`src/rtl/mips_ctrl_pkg.sv`:
```
// Shared encodings for the multicycle MIPS control unit:
// opcodes, funct codes, ALU operations and FSM states.
package mips_ctrl_pkg;

    localparam logic [5:0] OP_R    = 6'b000000;
    localparam logic [5:0] OP_LW   = 6'b100011;
    localparam logic [5:0] OP_SW   = 6'b101011;
    localparam logic [5:0] OP_BEQ  = 6'b000100;
    localparam logic [5:0] OP_BNE  = 6'b000101;
    localparam logic [5:0] OP_ADDI = 6'b001000;
    localparam logic [5:0] OP_ORI  = 6'b001101;
    localparam logic [5:0] OP_J    = 6'b000010;

    localparam logic [5:0] FN_ADD = 6'b100000;
    localparam logic [5:0] FN_SUB = 6'b100010;
    localparam logic [5:0] FN_AND = 6'b100100;
    localparam logic [5:0] FN_OR  = 6'b100101;
    localparam logic [5:0] FN_SLT = 6'b101010;
    localparam logic [5:0] FN_NOR = 6'b100111;
    localparam logic [5:0] FN_SLL = 6'b000000;
    localparam logic [5:0] FN_SRL = 6'b000010;

    localparam logic [3:0] ALU_AND = 4'd0;
    localparam logic [3:0] ALU_OR  = 4'd1;
    localparam logic [3:0] ALU_ADD = 4'd2;
    localparam logic [3:0] ALU_SUB = 4'd6;
    localparam logic [3:0] ALU_SLT = 4'd7;
    localparam logic [3:0] ALU_SLL = 4'd8;
    localparam logic [3:0] ALU_SRL = 4'd9;
    localparam logic [3:0] ALU_NOR = 4'd12;

    typedef enum logic [3:0] {
        S_FETCH  = 4'd0,
        S_DECODE = 4'd1,
        S_MEMADR = 4'd2,
        S_MEMRD  = 4'd3,
        S_MEMWB  = 4'd4,
        S_MEMWR  = 4'd5,
        S_EXEC_R = 4'd6,
        S_ALUWB  = 4'd7,
        S_EXEC_I = 4'd8,
        S_IWB    = 4'd9,
        S_BRANCH = 4'd10,
        S_JUMP   = 4'd11,
        S_TRAP   = 4'd15
    } state_t;

    // States that sit on the memory handshake and may stall
    function automatic logic is_wait_state(state_t s);
        return (s == S_FETCH) || (s == S_MEMRD) || (s == S_MEMWR);
    endfunction

endpackage

```
`src/rtl/mips_mc_fsm_if.sv`:
```
// Control bundle between the multicycle FSM (master) and the
// datapath (slave): qualifiers in, enables and selects out.
interface mips_mc_fsm_if #(
    parameter int ALU_CTRL_W = 4,
    parameter int CNT_W      = 32
);
    logic [5:0]            Opcode;
    logic [5:0]            Funct;
    logic                  Zero;
    logic                  mem_ready;
    logic                  IorD;
    logic                  MemWrite;
    logic                  Mem_select;
    logic                  IRWrite;
    logic                  DataWrite;
    logic                  RDx_FF_en;
    logic                  RegDst;
    logic                  MemtoReg;
    logic                  RegWrite;
    logic                  ALUSrcA;
    logic [1:0]            ALUSrcB;
    logic [ALU_CTRL_W-1:0] ALUControl;
    logic                  ALUresult_en;
    logic                  PCSrc;
    logic                  Branch;
    logic                  PC_En;
    logic                  flag_J_type_out;
    logic                  trap;
    logic [3:0]            state;
    logic                  instr_retired;
    logic [CNT_W-1:0]      retired_cnt;

    modport master (
        input  Opcode, Funct, Zero, mem_ready,
        output IorD, MemWrite, Mem_select, IRWrite, DataWrite,
        output RDx_FF_en, RegDst, MemtoReg, RegWrite, ALUSrcA,
        output ALUSrcB, ALUControl, ALUresult_en, PCSrc, Branch,
        output PC_En, flag_J_type_out, trap, state,
        output instr_retired, retired_cnt
    );

    modport slave (
        output Opcode, Funct, Zero, mem_ready,
        input  IorD, MemWrite, Mem_select, IRWrite, DataWrite,
        input  RDx_FF_en, RegDst, MemtoReg, RegWrite, ALUSrcA,
        input  ALUSrcB, ALUControl, ALUresult_en, PCSrc, Branch,
        input  PC_En, flag_J_type_out, trap, state,
        input  instr_retired, retired_cnt
    );
endinterface

```
`src/rtl/mips_alu_decoder.sv`:
```
// R-type Funct to ALUControl map; legal is low for any funct
// the datapath cannot execute.
module mips_alu_decoder
    import mips_ctrl_pkg::*;
#(
    parameter int ALU_CTRL_W = 4
) (
    input  logic [5:0]            funct,
    output logic [ALU_CTRL_W-1:0] alu_ctrl,
    output logic                  legal
);
    logic [3:0] code;

    always_comb begin
        code  = ALU_AND;
        legal = 1'b1;
        case (funct)
            FN_ADD:  code = ALU_ADD;
            FN_SUB:  code = ALU_SUB;
            FN_AND:  code = ALU_AND;
            FN_OR:   code = ALU_OR;
            FN_SLT:  code = ALU_SLT;
            FN_NOR:  code = ALU_NOR;
            FN_SLL:  code = ALU_SLL;
            FN_SRL:  code = ALU_SRL;
            default: legal = 1'b0;
        endcase
    end

    assign alu_ctrl = ALU_CTRL_W'(code);

endmodule

```
`src/rtl/mips_mc_fsm.sv`:
```
// Self-sequencing multicycle MIPS control FSM with memory
// handshake, wait-state watchdog, illegal-op trap and retire count.
module mips_mc_fsm
    import mips_ctrl_pkg::*;
#(
    parameter int ALU_CTRL_W = 4,
    parameter int WAIT_MAX   = 15,
    parameter int CNT_W      = 32
) (
    input  logic          clk,
    input  logic          reset,
    mips_mc_fsm_if.master bus
);
    localparam int WAIT_W = (WAIT_MAX < 2) ? 1 : $clog2(WAIT_MAX + 1);

    state_t                st;
    state_t                nxt;
    state_t                ost;
    logic [WAIT_W-1:0]     wcnt;
    logic [CNT_W-1:0]      rcnt;
    logic [ALU_CTRL_W-1:0] r_alu;
    logic                  r_legal;
    logic                  wd_hit;
    logic                  retire;

    mips_alu_decoder #(
        .ALU_CTRL_W(ALU_CTRL_W)
    ) u_dec (
        .funct   (bus.Funct),
        .alu_ctrl(r_alu),
        .legal   (r_legal)
    );

    // A ready in the limit cycle wins over the watchdog
    assign wd_hit = (WAIT_MAX != 0) && is_wait_state(st)
                 && !bus.mem_ready
                 && (wcnt == WAIT_W'(WAIT_MAX));

    always_ff @(posedge clk) begin
        if (reset) st <= S_FETCH;
        else       st <= nxt;
    end

    always_ff @(posedge clk) begin
        if (reset)
            wcnt <= '0;
        else if (nxt != st)
            wcnt <= '0;
        else if (is_wait_state(st) && !bus.mem_ready)
            wcnt <= wcnt + 1'b1;
    end

    always_ff @(posedge clk) begin
        if (reset)       rcnt <= '0;
        else if (retire) rcnt <= rcnt + 1'b1;
    end

    always_comb begin
        nxt = st;
        unique case (st)
            S_FETCH: begin
                if (bus.mem_ready) nxt = S_DECODE;
                else if (wd_hit)   nxt = S_TRAP;
            end
            S_DECODE: begin
                unique case (1'b1)
                    (bus.Opcode == OP_R):
                        nxt = r_legal ? S_EXEC_R : S_TRAP;
                    (bus.Opcode == OP_LW),
                    (bus.Opcode == OP_SW):
                        nxt = S_MEMADR;
                    (bus.Opcode == OP_BEQ),
                    (bus.Opcode == OP_BNE):
                        nxt = S_BRANCH;
                    (bus.Opcode == OP_ADDI),
                    (bus.Opcode == OP_ORI):
                        nxt = S_EXEC_I;
                    (bus.Opcode == OP_J):
                        nxt = S_JUMP;
                    default:
                        nxt = S_TRAP;
                endcase
            end
            S_MEMADR:
                nxt = (bus.Opcode == OP_SW) ? S_MEMWR : S_MEMRD;
            S_MEMRD: begin
                if (bus.mem_ready) nxt = S_MEMWB;
                else if (wd_hit)   nxt = S_TRAP;
            end
            S_MEMWR: begin
                if (bus.mem_ready) nxt = S_FETCH;
                else if (wd_hit)   nxt = S_TRAP;
            end
            S_EXEC_R: nxt = S_ALUWB;
            S_EXEC_I: nxt = S_IWB;
            S_MEMWB, S_ALUWB, S_IWB, S_BRANCH, S_JUMP:
                nxt = S_FETCH;
            S_TRAP:   nxt = S_TRAP;
            default:  nxt = S_TRAP;
        endcase
    end

    // Reset shows the FETCH decode with every enable held off
    assign ost = reset ? S_FETCH : st;

    always_comb begin
        bus.IorD            = 1'b0;
        bus.MemWrite        = 1'b0;
        bus.Mem_select      = 1'b0;
        bus.IRWrite         = 1'b0;
        bus.DataWrite       = 1'b0;
        bus.RDx_FF_en       = 1'b0;
        bus.RegDst          = 1'b0;
        bus.MemtoReg        = 1'b0;
        bus.RegWrite        = 1'b0;
        bus.ALUSrcA         = 1'b0;
        bus.ALUSrcB         = 2'b00;
        bus.ALUControl      = '0;
        bus.ALUresult_en    = 1'b0;
        bus.PCSrc           = 1'b0;
        bus.Branch          = 1'b0;
        bus.PC_En           = 1'b0;
        bus.flag_J_type_out = 1'b0;
        bus.trap            = 1'b0;
        retire              = 1'b0;
        unique case (ost)
            S_FETCH: begin
                bus.ALUSrcB    = 2'b01;
                bus.ALUControl = ALU_CTRL_W'(ALU_ADD);
                bus.IRWrite    = bus.mem_ready;
                bus.PC_En      = bus.mem_ready;
            end
            S_DECODE: begin
                bus.ALUSrcB      = 2'b11;
                bus.ALUControl   = ALU_CTRL_W'(ALU_ADD);
                bus.ALUresult_en = 1'b1;
                bus.RDx_FF_en    = 1'b1;
            end
            S_MEMADR: begin
                bus.ALUSrcA      = 1'b1;
                bus.ALUSrcB      = 2'b10;
                bus.ALUControl   = ALU_CTRL_W'(ALU_ADD);
                bus.ALUresult_en = 1'b1;
            end
            S_MEMRD: begin
                bus.IorD       = 1'b1;
                bus.Mem_select = 1'b1;
                bus.DataWrite  = bus.mem_ready;
            end
            S_MEMWB: begin
                bus.MemtoReg = 1'b1;
                bus.RegWrite = 1'b1;
                retire       = 1'b1;
            end
            S_MEMWR: begin
                bus.IorD       = 1'b1;
                bus.Mem_select = 1'b1;
                bus.MemWrite   = 1'b1;
                retire         = bus.mem_ready;
            end
            S_EXEC_R: begin
                bus.ALUSrcA      = 1'b1;
                bus.ALUControl   = r_alu;
                bus.ALUresult_en = 1'b1;
            end
            S_ALUWB: begin
                bus.RegDst   = 1'b1;
                bus.RegWrite = 1'b1;
                retire       = 1'b1;
            end
            S_EXEC_I: begin
                bus.ALUSrcA      = 1'b1;
                bus.ALUSrcB      = 2'b10;
                bus.ALUControl   = (bus.Opcode == OP_ORI)
                                 ? ALU_CTRL_W'(ALU_OR)
                                 : ALU_CTRL_W'(ALU_ADD);
                bus.ALUresult_en = 1'b1;
            end
            S_IWB: begin
                bus.RegWrite = 1'b1;
                retire       = 1'b1;
            end
            S_BRANCH: begin
                bus.ALUSrcA    = 1'b1;
                bus.ALUControl = ALU_CTRL_W'(ALU_SUB);
                bus.Branch     = 1'b1;
                bus.PCSrc      = 1'b1;
                bus.PC_En      = (bus.Opcode == OP_BNE)
                               ? !bus.Zero : bus.Zero;
                retire         = 1'b1;
            end
            S_JUMP: begin
                bus.flag_J_type_out = 1'b1;
                bus.PC_En           = 1'b1;
                retire              = 1'b1;
            end
            S_TRAP:  bus.trap = 1'b1;
            default: bus.trap = 1'b1;
        endcase
        if (reset) begin
            bus.MemWrite     = 1'b0;
            bus.IRWrite      = 1'b0;
            bus.DataWrite    = 1'b0;
            bus.RegWrite     = 1'b0;
            bus.PC_En        = 1'b0;
            bus.ALUresult_en = 1'b0;
            bus.RDx_FF_en    = 1'b0;
            retire           = 1'b0;
        end
    end

    assign bus.state         = st;
    assign bus.instr_retired = retire;
    assign bus.retired_cnt   = rcnt;

endmodule

```
`src/flat_wrapper.sv`:
```
// flat-port wrapper written by rule: the top's interface ports become plain ports
module mips_mc_fsm_flat import mips_ctrl_pkg::*;
#(
    parameter int ALU_CTRL_W = 4,
    parameter int WAIT_MAX   = 15,
    parameter int CNT_W      = 32
)
  (clk, reset, bus_Opcode, bus_Funct, bus_Zero, bus_mem_ready, bus_IorD, bus_MemWrite, bus_Mem_select, bus_IRWrite, bus_DataWrite, bus_RDx_FF_en, bus_RegDst, bus_MemtoReg, bus_RegWrite, bus_ALUSrcA, bus_ALUSrcB, bus_ALUControl, bus_ALUresult_en, bus_PCSrc, bus_Branch, bus_PC_En, bus_flag_J_type_out, bus_trap, bus_state, bus_instr_retired, bus_retired_cnt);
  mips_mc_fsm_if #(.ALU_CTRL_W(ALU_CTRL_W), .CNT_W(CNT_W)) bus_i ();
  input  logic clk;
  input  logic reset;
  input wire logic [$bits(bus_i.Opcode)-1:0] bus_Opcode;
  input wire logic [$bits(bus_i.Funct)-1:0] bus_Funct;
  input wire logic [$bits(bus_i.Zero)-1:0] bus_Zero;
  input wire logic [$bits(bus_i.mem_ready)-1:0] bus_mem_ready;
  output wire logic [$bits(bus_i.IorD)-1:0] bus_IorD;
  output wire logic [$bits(bus_i.MemWrite)-1:0] bus_MemWrite;
  output wire logic [$bits(bus_i.Mem_select)-1:0] bus_Mem_select;
  output wire logic [$bits(bus_i.IRWrite)-1:0] bus_IRWrite;
  output wire logic [$bits(bus_i.DataWrite)-1:0] bus_DataWrite;
  output wire logic [$bits(bus_i.RDx_FF_en)-1:0] bus_RDx_FF_en;
  output wire logic [$bits(bus_i.RegDst)-1:0] bus_RegDst;
  output wire logic [$bits(bus_i.MemtoReg)-1:0] bus_MemtoReg;
  output wire logic [$bits(bus_i.RegWrite)-1:0] bus_RegWrite;
  output wire logic [$bits(bus_i.ALUSrcA)-1:0] bus_ALUSrcA;
  output wire logic [$bits(bus_i.ALUSrcB)-1:0] bus_ALUSrcB;
  output wire logic [$bits(bus_i.ALUControl)-1:0] bus_ALUControl;
  output wire logic [$bits(bus_i.ALUresult_en)-1:0] bus_ALUresult_en;
  output wire logic [$bits(bus_i.PCSrc)-1:0] bus_PCSrc;
  output wire logic [$bits(bus_i.Branch)-1:0] bus_Branch;
  output wire logic [$bits(bus_i.PC_En)-1:0] bus_PC_En;
  output wire logic [$bits(bus_i.flag_J_type_out)-1:0] bus_flag_J_type_out;
  output wire logic [$bits(bus_i.trap)-1:0] bus_trap;
  output wire logic [$bits(bus_i.state)-1:0] bus_state;
  output wire logic [$bits(bus_i.instr_retired)-1:0] bus_instr_retired;
  output wire logic [$bits(bus_i.retired_cnt)-1:0] bus_retired_cnt;
  assign bus_i.Opcode = bus_Opcode;
  assign bus_i.Funct = bus_Funct;
  assign bus_i.Zero = bus_Zero;
  assign bus_i.mem_ready = bus_mem_ready;
  assign bus_IorD = bus_i.IorD;
  assign bus_MemWrite = bus_i.MemWrite;
  assign bus_Mem_select = bus_i.Mem_select;
  assign bus_IRWrite = bus_i.IRWrite;
  assign bus_DataWrite = bus_i.DataWrite;
  assign bus_RDx_FF_en = bus_i.RDx_FF_en;
  assign bus_RegDst = bus_i.RegDst;
  assign bus_MemtoReg = bus_i.MemtoReg;
  assign bus_RegWrite = bus_i.RegWrite;
  assign bus_ALUSrcA = bus_i.ALUSrcA;
  assign bus_ALUSrcB = bus_i.ALUSrcB;
  assign bus_ALUControl = bus_i.ALUControl;
  assign bus_ALUresult_en = bus_i.ALUresult_en;
  assign bus_PCSrc = bus_i.PCSrc;
  assign bus_Branch = bus_i.Branch;
  assign bus_PC_En = bus_i.PC_En;
  assign bus_flag_J_type_out = bus_i.flag_J_type_out;
  assign bus_trap = bus_i.trap;
  assign bus_state = bus_i.state;
  assign bus_instr_retired = bus_i.instr_retired;
  assign bus_retired_cnt = bus_i.retired_cnt;
  mips_mc_fsm #(.ALU_CTRL_W(ALU_CTRL_W), .WAIT_MAX(WAIT_MAX), .CNT_W(CNT_W)) u_core (.clk(clk), .reset(reset), .bus(bus_i));
endmodule
```
`config.mk`:
```
export PLATFORM = asap7
export DESIGN_NAME = mips_mc_fsm_flat
export DESIGN_NICKNAME = d
export VERILOG_FILES = /design/src/rtl/mips_ctrl_pkg.sv /design/src/rtl/mips_mc_fsm_if.sv /design/src/rtl/mips_alu_decoder.sv /design/src/rtl/mips_mc_fsm.sv /design/src/flat_wrapper.sv
export SDC_FILE = /design/constraint.sdc
export NUM_CORES = 1
export LEC_CHECK = 0
export ABC_AREA = 1
export ABC_CLOCK_PERIOD_IN_PS = 300
export BUFFER_PORTS_ARGS = -buffer_cell BUFx2_ASAP7_75t_R
export CAP_MARGIN = 20
export CORE_ASPECT_RATIO = 2
export CORE_MARGIN = 1.5
export CORE_UTILIZATION = 50
export CORNER = BC
export DETAILED_ROUTE_END_ITERATION = 10
export GPL_TIMING_DRIVEN = 0
export PLACE_DENSITY_LB_ADDON = 0.2
export SKIP_LAST_GASP = 1
export SLEW_MARGIN = 0
export SYNTH_ARGS = -nofsm -noshare
export SYNTH_HDL_FRONTEND = slang
export SYNTH_SLANG_ARGS = --single-unit
```
`constraint.sdc`:
```
# times in ps, capacitances in fF
create_clock -name clk -period 300 [get_ports clk]
set_input_delay 30 -clock clk [delete_from_list [all_inputs] [get_ports clk]]
set_output_delay 30 -clock clk [all_outputs]
set_load 0.5 [all_outputs]
```
==> key figures <==
Floorplanning
  • DIE HEIGHT: 17.3 microns
  • I/O pin count: 75
  • CORE AREA: 99.3 sq um
  • Die Wd: 10.1 microns
  • # rows: 52
  • Initial Utilization: around half
  • Die ar.: 175 sq um

GRT
  • Grt total ovfl: 0
  • Gr usage total: 8.45%
  • Vias in the first global route: 4023
  • First-pass GRT wire length: 1.89 mm
  • Pin count of the biggest net entering global routing: 13

Setup path
  • CP arrival: 256 ps
  • Critical path class: reg -> out
  • CP Launch Type: flip-flop
  • WP data required: about 270 ps
  • R2R cell count: 9
  • Crit-path max FO: 10
  • Reg2reg setup slack: 65 ps
  • Worst r2r dst: u_core.bus.retired_cnt[24]
  • Worst Setup SP: u_core.bus.state[1]
  • Element type at the critical path end: output pin
  • CP endpoint: bus_instr_retired
  • R2R Path Start: u_core.bus.retired_cnt[0]

Timing
  • Final setup viols: 0
  • Fmax: 3490 MHz
  • Setup WS post-layout: 13.7 ps
  • Final slew viol count: 0
  • Sum Neg Setup Slack: 0 ps
  • Max_slew headroom: roughly 83%
  • WHS: 37.1 ps
  • Crit share post-route: 95.4%
  • Min cycle time layout: approximately 290 ps
  • Final hold vios: 0
  • RSZ-0062 raised after global routing: no
  • Clock Skews: 2.69 ps
  • Worst-margin pin slew: 53.2 ps

Power and ir drop
  • Sw Share: a little over two fifths
  • Cell Pwr Density: 14800 nW/um^2
  • Total net switching power: between 300 and 400 uW
  • Total power: about 890 uW
  • Share of power burned in registers: 25.8%
  • Comb pwr share: between 50% and 60%
  • Leak Pwr: about 0.038 uW
  • Cell Int Power: about 510 uW
  • Max IR drop VDD: between 0.004 and 0.005 V
  • Clock Power Share: ~18%

Route
  • Via Count: between 3000 and 4000
  • Routed wire length per instance: 1.83 microns
  • M2 WL: 340 microns
  • First DRT Iteration DRCs: 40
  • Post-route ant nets: 0
  • DRC viols: 0
  • DRT Wirelength: ~1.2 mm
  • M4 wire length: 81 microns
  • Vias/cell: 6.19
  • Drt pass-1 iters: 4
  • M3 wire length: 722 microns
  • Max layer used: M5

Yosys
  • Distinct cells, synth: 34
  • Fraction of the yosys area taken by sequential cells: approximately 23%
  • Syn Inst Count: 460
  • Post-synth ARST share: 0%
  • Post-synth top flop: DFFHQNx1
  • Yosys top cell area share: 22.9%
  • Leading area contributor after synthesis: DFFHQNx1
  • Synthesized cell area: 50.8 sq um
  • Yosys warns: 1
  • Synth Register Bits: 40
  • Syn Nets: approximately 480
  • Syn Area/Cell: 0.111 sq um
  • Top post-synthesis cells by area: DFFHQNx1 (23%), NOR2x1 (9.6%), NAND2x1 (8.1%)

Clock network
  • Clk buf depth: 2
  • Clk Tree Root Cell: BUFx4
  • Post-CTS resize count: 0
  • Setup Buffers After CTS: 0
  • Clock Latency Late Sink: 43 ps
  • CTS sink cnt: 40
  • CTS tree: done
  • TritonCTS Buffers: 5
  • Hold buffers post-CTS: 0
  • Clock-pin slew of the registers on the worst-case setup and hold paths: about 19 ps
  • H-tree depth: 2

Run
  • Maxcap violations: 0

Cells and area
  • Ant diodes: 0
  • Ratio of cells with drive above 1 in the final layout: 31.1%
  • Nets: between 500 and 600
  • Leading cell type in the layout, fill and taps excluded: BUFx2
  • Area Growth Syn to Fin: 18.4%
  • Most frequent cells in the layout: BUFx2 (81), INVx1 (72), NOR2x1 (56), NAND2x1 (47), DFFHQNx1 (40)

Place
  • Post-DP HPWL: 1.02 mm
  • Post-place setup slack: 62.6 ps
  • Port bufs: 72
  • Routability cong.: 0.558

Run status
  • Status: completed

Min path
  • Hold Crit Class: in -> reg
## cells in the mapped netlist (3+ instances only)
| library cell | n |
|---|---|
| AND2x2 | 28 |
| AND3x1 | 36 |
| AND4x1 | 4 |
| AND5x1 | 3 |
| AO21x1 | 24 |
| AOI21x1 | 28 |
| BUFx2 | 9 |
| BUFx6f | 5 |
| DFFHQNx1 | 40 |
| INVx1 | 72 |
| NAND2x1 | 47 |
| NAND2x2 | 4 |
| NAND3x1 | 13 |
| NOR2x1 | 56 |
| NOR2x2 | 6 |
| NOR3x1 | 13 |
| OA21x2 | 14 |
| OAI21x1 | 28 |
| XOR2x2 | 7 |
## registers in the layout (all words and copies together), names as in the netlist
register / flops
u_core.bus.retired_cnt: 32
u_core.bus.state: 4
u_core.wcnt: 4
## stage by stage
stage | util (%) | cell area [sq um] | std cells
3_3_place_gp | 59.5 | 59.1 | 636
2_1_floorplan | - | 50.8 | 460
5_1_grt | 60.6 | 60.2 | 644
6_report | 60.6 | 60.2 | 644
4_1_cts | 60.6 | 60.2 | 644
3_5_place_dp | 59.5 | 59.1 | 636
## area by class of cell
type	count	area, sq um
Timing Repair Buffer	72	5.25
Buffer	17	1.68
Clock buffer	8	1.09
Tap cell	104	3.03
Fill cell	638	39.1
Multi-Input combinational cell	325	33.9
Sequential cell	40	11.7
Inverter	78	3.62
## power groups by stage
stage / registers [uW] / clock network, uW / logic [uW]
global route: 230 / 170 / 519
CTS: 230 / 164 / 500
global placement: 237 / 0 / 494
finish: 229 / 164 / 497
detailed placement: 237 / 0 / 498
floorplan: 237 / 0 / 408
## worst max-delay path, cell delays in order (launching register included)
cell	delay (ps)
DFFHQNx1	38
BUFx4f	21
NAND2x2	16
INVx2	11
OA21x2	20
AO21x2	19
BUFx6f	14
NOR2x2	10
INVx3	14
BUFx3	27
BUFx2	19
## worst min-delay path by stage
stage | startpoint | end | slack (ps) | cells after the start
6_report | reset | u_core.bus.retired_cnt[23] | 37 | 4
5_1_grt | reset | u_core.bus.retired_cnt[23] | 38 | 4
4_1_cts | reset | u_core.bus.retired_cnt[23] | 36 | 4
3_5_place_dp | u_core.bus.retired_cnt[31] | u_core.bus.retired_cnt[31] | 46 | 2
3_3_place_gp | u_core.bus.retired_cnt[31] | u_core.bus.retired_cnt[31] | 45 | 2
2_1_floorplan | u_core.bus.retired_cnt[31] | u_core.bus.retired_cnt[31] | 44 | 2
## cell families (layout without fill, tap and decap cells)
group                     Yosys count  count (layout)  synth area share, %
and+or+nand+nor                   218             218                 43.0
AOI/OAI and AO/OA                 100             100                 21.4
buffers and inverters              95             175                 10.4
DFF                                40              40                 22.9
xor gates and xnor gates            7               7                 2.21
## per-layer routing
metal,vias to the layer above,GRT usage [%]
M1,1636,-
M2,2107,13.7
M3,199,21.6
M4,43,2.12
M5,0,2.38
M6,0,0
M7,-,0
Power figures use the tool's default switching activity.
